[config.mk]
export PLATFORM = ihp-sg13g2
export DESIGN_NAME = gf256_div_seq
export DESIGN_NICKNAME = d
export VERILOG_FILES = /design/src/rtl/gf256_pkg.sv /design/src/rtl/gf256_mul_comb.sv /design/src/rtl/gf256_div_seq.sv
export SDC_FILE = /design/constraint.sdc
export NUM_CORES = 1
export LEC_CHECK = 0
export BUFFER_PORTS_ARGS = -buffer_cell sg13g2_buf_2
export CAP_MARGIN = 5
export CORE_MARGIN = 22
export CORE_UTILIZATION = 40
export DETAILED_ROUTE_END_ITERATION = 10
export SLEW_MARGIN = 20
export SYNTH_ARGS = -nofsm -noshare
export SYNTH_HDL_FRONTEND = slang
export SYNTH_SLANG_ARGS = --single-unit
[constraint.sdc]
create_clock -name clk -period 5.1 [get_ports clk]
set_input_delay 0 -clock clk [delete_from_list [all_inputs] [get_ports clk]]
set_output_delay 0 -clock clk [all_outputs]
set_load 0.01 [all_outputs]
[src/rtl/gf256_pkg.sv]
// Shared GF(2^8) types and constants for the Reed-Solomon datapath blocks.
package gf256_pkg;

    localparam logic [8:0] GF_POLY   = 9'h11D;
    localparam int         EXP_STEPS = 7;

    typedef logic [7:0] gf_elem_t;

    typedef enum logic [1:0] {
        IDLE,
        EXP,
        FINAL,
        DONE
    } state_t;

endpackage

[src/rtl/gf256_mul_comb.sv]
// Combinational GF(2^8) multiply: carry-less 8x8 product reduced modulo POLY.
module gf256_mul_comb
    import gf256_pkg::*;
#(
    parameter logic [8:0] POLY = GF_POLY
) (
    input  gf_elem_t a,
    input  gf_elem_t b,
    output gf_elem_t p
);

    logic [14:0] prod;

    always_comb begin
        prod = '0;
        for (int i = 0; i < 8; i++) begin
            if (b[i]) begin
                prod = prod ^ (15'(a) << i);
            end
        end
        // Fold the high terms down from the top so each step clears bit i.
        for (int i = 14; i >= 8; i--) begin
            if (prod[i]) begin
                prod = prod ^ (15'(POLY) << (i - 8));
            end
        end
        p = prod[7:0];
    end

endmodule

[src/rtl/gf256_div_seq.sv]
// Sequential GF(2^8) divider q = a * b^254; fixed 8-clock latency from accept to out_valid.
// One operation in flight; result held in DONE until out_ready, then IDLE the following cycle.
module gf256_div_seq
    import gf256_pkg::*;
#(
    parameter logic [8:0] POLY = GF_POLY
) (
    input  logic       clk,
    input  logic       reset,
    input  logic       in_valid,
    output logic       in_ready,
    input  logic [7:0] in_a,
    input  logic [7:0] in_b,
    output logic       out_valid,
    input  logic       out_ready,
    output logic [7:0] out_q,
    output logic       out_div_by_zero,
    output logic       busy
);

    state_t     state;
    gf_elem_t   a_r;
    gf_elem_t   x;
    gf_elem_t   acc;
    gf_elem_t   x_sq;
    gf_elem_t   m1_a;
    gf_elem_t   m1_b;
    gf_elem_t   m1_p;
    logic [2:0] step;
    logic       zflag;

    assign in_ready = (state == IDLE);
    assign busy     = (state != IDLE);

    // Second multiplier accumulates acc*x^2 during EXP and forms a*b^-1 in FINAL.
    assign m1_a = (state == FINAL) ? a_r : acc;
    assign m1_b = (state == FINAL) ? acc : x_sq;

    gf256_mul_comb #(.POLY(POLY)) u_sq (
        .a (x),
        .b (x),
        .p (x_sq)
    );

    gf256_mul_comb #(.POLY(POLY)) u_mul (
        .a (m1_a),
        .b (m1_b),
        .p (m1_p)
    );

    always_ff @(posedge clk) begin
        if (reset) begin
            state           <= IDLE;
            out_valid       <= 1'b0;
            out_q           <= 8'h00;
            out_div_by_zero <= 1'b0;
            a_r             <= 8'h00;
            x               <= 8'h00;
            acc             <= 8'h00;
            step            <= 3'd0;
            zflag           <= 1'b0;
        end else begin
            case (state)
                IDLE: begin
                    if (in_valid) begin
                        a_r   <= in_a;
                        x     <= in_b;
                        acc   <= 8'h01;
                        step  <= 3'd0;
                        zflag <= (in_b == 8'h00);
                        state <= EXP;
                    end
                end
                EXP: begin
                    // After k steps acc = b^(2+4+..+2^k); seven steps give b^254.
                    x    <= x_sq;
                    acc  <= m1_p;
                    step <= step + 3'd1;
                    if (step == 3'(EXP_STEPS - 1)) begin
                        state <= FINAL;
                    end
                end
                FINAL: begin
                    out_q           <= zflag ? 8'h00 : m1_p;
                    out_div_by_zero <= zflag;
                    out_valid       <= 1'b1;
                    state           <= DONE;
                end
                DONE: begin
                    if (out_ready) begin
                        out_valid <= 1'b0;
                        state     <= IDLE;
                    end
                end
                default: state <= IDLE;
            endcase
        end
    end

endmodule

Word level (Yosys, flattened, before mapping)
Cells that the tools add are included.
{"block": "totals", "regBits": 40, "output_inout_bits": 12, "inputBits": 20, "word_cells": 99}
{"block": "classes", "bitwise_logic": 28, "reduce_logical": 9, "eq_ne": 7, "muxes": 45, "addsub": 1}
{"cell": "15-bit two-way mux", "n": 14}
{"cell": "8-bit two-way mux", "n": 9}
{"cell": "4-bit NOT", "n": 14}
{"cell": "8-bit one-hot mux with 2 select lines", "n": 2}
{"cell": "15-bit by 10-bit XOR with 15-bit output", "n": 2}
{"cell": "15-bit by 11-bit XOR with 15-bit output", "n": 2}
{"cell": "15-bit by 12-bit XOR with 15-bit output", "n": 2}
{"cell": "15-bit by 13-bit XOR with 15-bit output", "n": 2}
{"cell": "15-bit by 14-bit XOR with 15-bit output", "n": 2}
{"cell": "15-bit XOR", "n": 2}
{"cell": "15-bit by 9-bit XOR with 15-bit output", "n": 2}
{"cell": "11-bit two-way mux", "n": 2}
{"cell": "10-bit two-way mux", "n": 2}
{"cell": "9-bit two-way mux", "n": 2}
{"cell": "7-bit two-way mux", "n": 2}
{"cell": "6-bit two-way mux", "n": 2}
{"cell": "5-bit two-way mux", "n": 2}
{"cell": "8-bit logical NOT", "n": 1}
{"cell": "2-bit one-hot mux with 4 select lines", "n": 1}
{"cell": "2-bit two-way mux", "n": 3}
{"cell": "2-bit != test (second input constant)", "n": 3}
{"cell": "3-bit one-hot mux with 2 select lines", "n": 1}
{"cell": "2-bit AND reduction", "n": 3}
{"cell": "2-bit nonzero test", "n": 3}
{"cell": "9 further kinds", "n": 10}

Longest topological paths before layout
{"block": "logic_depth", "word_depth": 60, "mapped_depth": 16, "mapped_depth_nobuf": 11}

Cells and area by module
Synthesis repeated with hierarchy kept, for this count alone.
{"block": "hier_totals", "cells_unflattened": 510, "hier_area_um2": 7084.9}
{"module": "gf256_div_seq", "area_each_um2": 3615.8, "cells_per_inst": 208, "instances": 1, "seq_area_each_um2": 1959.6}
{"module": "gf256_mul_comb", "area_each_um2": 1734.5, "cells_per_inst": 151, "instances": 2, "seq_area_each_um2": 0.0}

Least setup slack after synthesis
OpenSTA, ideal clock, no wires.
{"block": "synth_path", "path_kind": "register -> register", "from": "register state[1]", "to": "register acc[5]", "setup_slack_ns": 3.111, "arrival_time_ns": 1.867, "path_buffers": 3, "stages_incl_launch_ff": 15, "setup_ns": 0.122, "synth_period_minus_slack_ns": 1.989, "required_ns": 4.978, "cell_sequence": "dfrbpq_1 -> buf_2 -> nor2b_1 -> buf_2 -> mux2_1 -> buf_1 -> xor2_1 -> mux2_1 -> a22oi_1 -> xor2_1 -> xnor2_1 -> xnor2_1 -> xnor2_1 -> a22oi_1 -> nor2_1"}
{"block": "synth_via", "elab_chain_len": 28, "word_cells_on_any_way": 35, "cone_classes": "3 x eq/ne; 17 x mux; 12 x bitwise; 3 x reduce/logical"}
{"item": "start: declaration", "line_no": "gf256_div_seq.sv:21", "text": "state_t state;"}
{"item": "start signal: assignment", "line_no": "gf256_div_seq.sv:53", "text": "state <= IDLE;"}
{"item": "start signal: assignment", "line_no": "gf256_div_seq.sv:71", "text": "state <= EXP;"}
{"item": "start signal: assignment", "line_no": "gf256_div_seq.sv:80", "text": "state <= FINAL;"}
{"item": "2-bit equality test", "line_no": "gf256_div_seq.sv:36, gf256_div_seq.sv:37"}
{"item": "8-bit two-way mux, on equally long branches", "line_no": "gf256_div_seq.sv:36, gf256_div_seq.sv:37"}
{"item": "8-bit two-way mux", "line_no": "gf256_mul_comb.sv:17", "text": "if (b[i]) begin"}
{"item": "15-bit by 9-bit XOR with 15-bit output", "line_no": "gf256_mul_comb.sv:18", "text": "prod = prod ^ (15'(a) << i);"}
{"item": "15-bit two-way mux", "line_no": "gf256_mul_comb.sv:17"}
{"item": "15-bit by 10-bit XOR with 15-bit output", "line_no": "gf256_mul_comb.sv:18"}
{"item": "15-bit two-way mux", "line_no": "gf256_mul_comb.sv:17"}
{"item": "15-bit by 11-bit XOR with 15-bit output", "line_no": "gf256_mul_comb.sv:18"}
{"item": "(+12 left out)"}
{"item": "9-bit two-way mux", "line_no": "gf256_mul_comb.sv:23", "text": "if (prod[i]) begin"}
{"item": "4-bit NOT (no line)"}
{"item": "8-bit two-way mux", "line_no": "gf256_mul_comb.sv:23"}
{"item": "4-bit NOT (no line)"}
{"item": "7-bit two-way mux", "line_no": "gf256_mul_comb.sv:23"}
{"item": "4-bit NOT (no line)"}
{"item": "6-bit two-way mux", "line_no": "gf256_mul_comb.sv:23"}
{"item": "8-bit one-hot mux with 2 select lines", "line_no": "gf256_div_seq.sv:63", "text": "case (state)"}
{"item": "end signal: assignment", "line_no": "gf256_div_seq.sv:77", "text": "acc <= m1_p;"}
{"item": "end: declaration", "line_no": "gf256_div_seq.sv:24", "text": "gf_elem_t acc;"}
Several ways; a longest one is shown, not always the timed one.
A chain may end at the register's enable or synchronous reset.

Final worst setup path
{"block": "layout_path", "from": "register x[5]", "to": "register acc[5]"}
{"block": "layout_via", "elab_chain_len": 44, "word_cells_on_any_way": 57, "cone_classes": "31 x mux; 26 x bitwise"}
{"item": "start: declaration", "line_no": "gf256_div_seq.sv:23", "text": "gf_elem_t x;"}
{"item": "start signal: assignment", "line_no": "gf256_div_seq.sv:67", "text": "x <= in_b;"}
{"item": "start signal: assignment", "line_no": "gf256_div_seq.sv:76", "text": "x <= x_sq;"}
{"item": "15-bit by 11-bit XOR with 15-bit output", "line_no": "gf256_mul_comb.sv:18"}
{"item": "15-bit two-way mux", "line_no": "gf256_mul_comb.sv:17"}
{"item": "15-bit by 12-bit XOR with 15-bit output", "line_no": "gf256_mul_comb.sv:18"}
{"item": "15-bit two-way mux", "line_no": "gf256_mul_comb.sv:17"}
{"item": "15-bit by 13-bit XOR with 15-bit output", "line_no": "gf256_mul_comb.sv:18"}
{"item": "15-bit two-way mux", "line_no": "gf256_mul_comb.sv:17"}
{"item": "15-bit by 14-bit XOR with 15-bit output", "line_no": "gf256_mul_comb.sv:18"}
{"item": "15-bit two-way mux", "line_no": "gf256_mul_comb.sv:17"}
{"item": "(+28 left out)"}
{"item": "9-bit two-way mux", "line_no": "gf256_mul_comb.sv:23"}
{"item": "4-bit NOT (no line)"}
{"item": "8-bit two-way mux", "line_no": "gf256_mul_comb.sv:23"}
{"item": "4-bit NOT (no line)"}
{"item": "7-bit two-way mux", "line_no": "gf256_mul_comb.sv:23"}
{"item": "4-bit NOT (no line)"}
{"item": "6-bit two-way mux *", "line_no": "gf256_mul_comb.sv:23"}
{"item": "8-bit one-hot mux with 2 select lines *", "line_no": "gf256_div_seq.sv:63"}
Every way passes the cells marked *; elsewhere a longest branch is shown, timed or not.

==> impl_metrics.toml <==
[cts]
h-tree-depth = 3
clk_pin_slew_ps = 40
cts_sinks = 40
clockBufferDepth = 2
clock-root-buffer = "buf_4"
insertion_delay_ps = 230
numCtsBuffers = 9
ctsResizeCount = 0
tritoncts = "built"

[drt]
post_drt_wl_per_cell_um = 24.0
wirelength_mm = 14.5
viasPerCell = 5.99
dr.pass1.iters = 4
drc = 0
dr_wl_metal3_mm = 6.16
top_layer = "Metal4"
drtIter0Drc = 280
metal2_length_mm = 7.91
vias = 3629
wl_metal4_um = 456
ant_nets = 0

[die]
nWellTaps = 0
start_util_pct = 40.7
std_cell_rows = 34
die_area_um2 = 30400
io_pins = 32
coreArea_um2 = 16700
die_width_um = 174
die_h_um = 174

[timing]
finalSetupViolCount = 0
rsz0062_at_grt = "false"
fin_setup_tns_ps = 0
worstMarginPinSlew_ps = 408
fin_worst_skew_ps = 5.23
min_period_ps = 2690
hold_violations = 0
slew_headroom_pct = 83.7
drv_fanout = 0
post-route-period-util_pct = 52.8
hold-worst-slack_ps = 3.81
slew_violations = 0
fmax_mhz = 372

[yosys]
syn-cell-area_um2 = 6810
synth-seq-area-share_pct = 28.8
synthFlopType = "dfrbpq_1"
ys_top_cells_by_count = "90 x nand2_1, 60 x xnor2_1, 48 x a21oi_1"
postSynthAreaPerCell_um2 = 13.0
synth.most_common_cell = "nand2_1"
yosys.area.top_type_share_pct = 28.8
synth_seq_cells = 40
netlist_top_cells_area = "dfrbpq_1 29%, xnor2_1 13%, nand2_1 9.6%, a21oi_1 6.4%, xor2_1 4.7%"
yosys_warnings = 1
synth_cells = 525
ys_types = 29
synth_largest_area_cell = "dfrbpq_1"

[min_path]
hold_path.class = "input pin to flip-flop"

[place]
io_buffer_count = 31
place_hpwl_mm = 11.5
gp_congestion = 0.494

[critical_path]
worstPathRequired_ps = 5210
cp_top_family = "XOR/XNOR gates"
crit_path_end_kind = "flip-flop"
path_max_fanout = 8
crit_path_frequent_cell = "xnor2_1"
crit_type = "flip-flop to flip-flop"
cp_num_buf_inv = 1
path_cells = "buf_1 > xnor2_1 > xor2_1 > o21ai_1 > mux2_1 > a22oi_1 > xor2_1 > xnor2_1 > xnor2_1 > xnor2_1 > a22oi_1 > nor2_1"
startpoint_type = "flip-flop"
cpPeakStageDelay_ps = 360
worst_ep_arrival_time_ps = 2800
crit_slowest_cell = "o21ai_1"

[pwr]
power_density_nw_per_um2 = 162
peakVddDrop_mv = 4.88
leakagePower_uw = 0.600

[layout]
nets = 628
fillers = 1062
multi_input_area_um2 = 4280
area_growth_pct = 9.97
seq_area_um2 = 1960
drive_above_1_share_pct = 6.93
insertedDiodeCount = 0

[global_routing]
grt-ovfl-total = 0
antenna_found_initial = 0
grt_pass1_vias = 3586
grt_use_total_pct = 6.53
grt_pass1_wl_mm = 23.3
grt_max_degree = 9

[job]
drv_cap = 0

[status]
status = "complete, no violations"
logic make-up (layout without fill, tap and decap cells):
logic type	Yosys count	after routing	synth area share, %
simple gates	217	217	26.2
compound gates	112	112	16.5
xor+xnor	82	82	17.5
buf+inv	63	105	8.27
flops	40	40	28.8
mux	10	10	2.67
other cells	1	40	0.107
final cells by class:
cell class / count / area share [%]
Clock buffer: 9 / 1.75
Inverter: 9 / 0.655
Multi-Input combinational cell: 421 / 57.1
Sequential cell: 40 / 26.2
Tie cell: 40 / 3.88
Timing Repair Buffer: 87 / 10.4
flip-flops by register name, summed over array words and instances, names as in the netlist:
register	cells
step	3
x	8
state	2
a_r	8
zflag	1
acc	8
out_valid	1
out_div_by_zero	1
out_q	8
timing repair:
item,in CTS,in global routing
setup buffers,0,0
hold buffers,10,0
hold endpoints to repair,10,0
endpoints found under the setup margin,0,0
worst register-to-register path, stage by stage, from the launching register on:
cell	delay [ps]
dfrbpq_1	280
buf_1	210
xnor2_1	170
xor2_1	170
o21ai_1	360
mux2_1	240
a22oi_1	100
xor2_1	140
xnor2_1	270
xnor2_1	300
xnor2_1	190
a22oi_1	90
nor2_1	60
cell usage in the layout, fill, tap and decap left out, drive strengths merged, types with 22 or more instances in the layout:
cell type,instances
xnor2,60
buf,86
nor2,39
a21oi,49
dfrbpq,40
tiehi,40
nand3,29
xor2,22
o21ai,29
nand2,90
path summary, 6_finish.rpt:
check,depth (start not counted),to,from,slack (ps)
min reg2reg,2,out_q[2],out_q[2],310
min,4,zflag,in_b[3],4
max reg2reg,12,acc[5],x[5],2410
max,12,acc[5],x[5],2410
stage by stage:
step | setup WS (ps) | cells | instance area [um2] | power, uW | util, %
5_1_grt | 2160 | 606 | 7480 | 1290 | 44.8
4_1_cts | 2450 | 606 | 7480 | 1210 | 44.8
6_report | 2410 | 606 | 7480 | 1210 | 44.8
3_5_place_dp | 2500 | 587 | 7190 | 1060 | 43.0
2_1_floorplan | 3110 | 564 | 7090 | 950 | -
3_3_place_gp | 2620 | 587 | 7190 | 1060 | 43.0
power by group:
group	internal, uW	switching [uW]	total (uW)
Clock	64.7	73.0	138
Sequential	464	29.2	494
Combinational	246	334	580
Total	775	436	1210
routing by layer:
metal | GRT usage (%) | vias up
Metal2 | 17.3 | 1663
Metal5 | 0 | -
Metal1 | - | 1903
Metal4 | 0.208 | 0
Metal3 | 9.55 | 63
No activity file was read; power rests on OpenSTA's default activity.
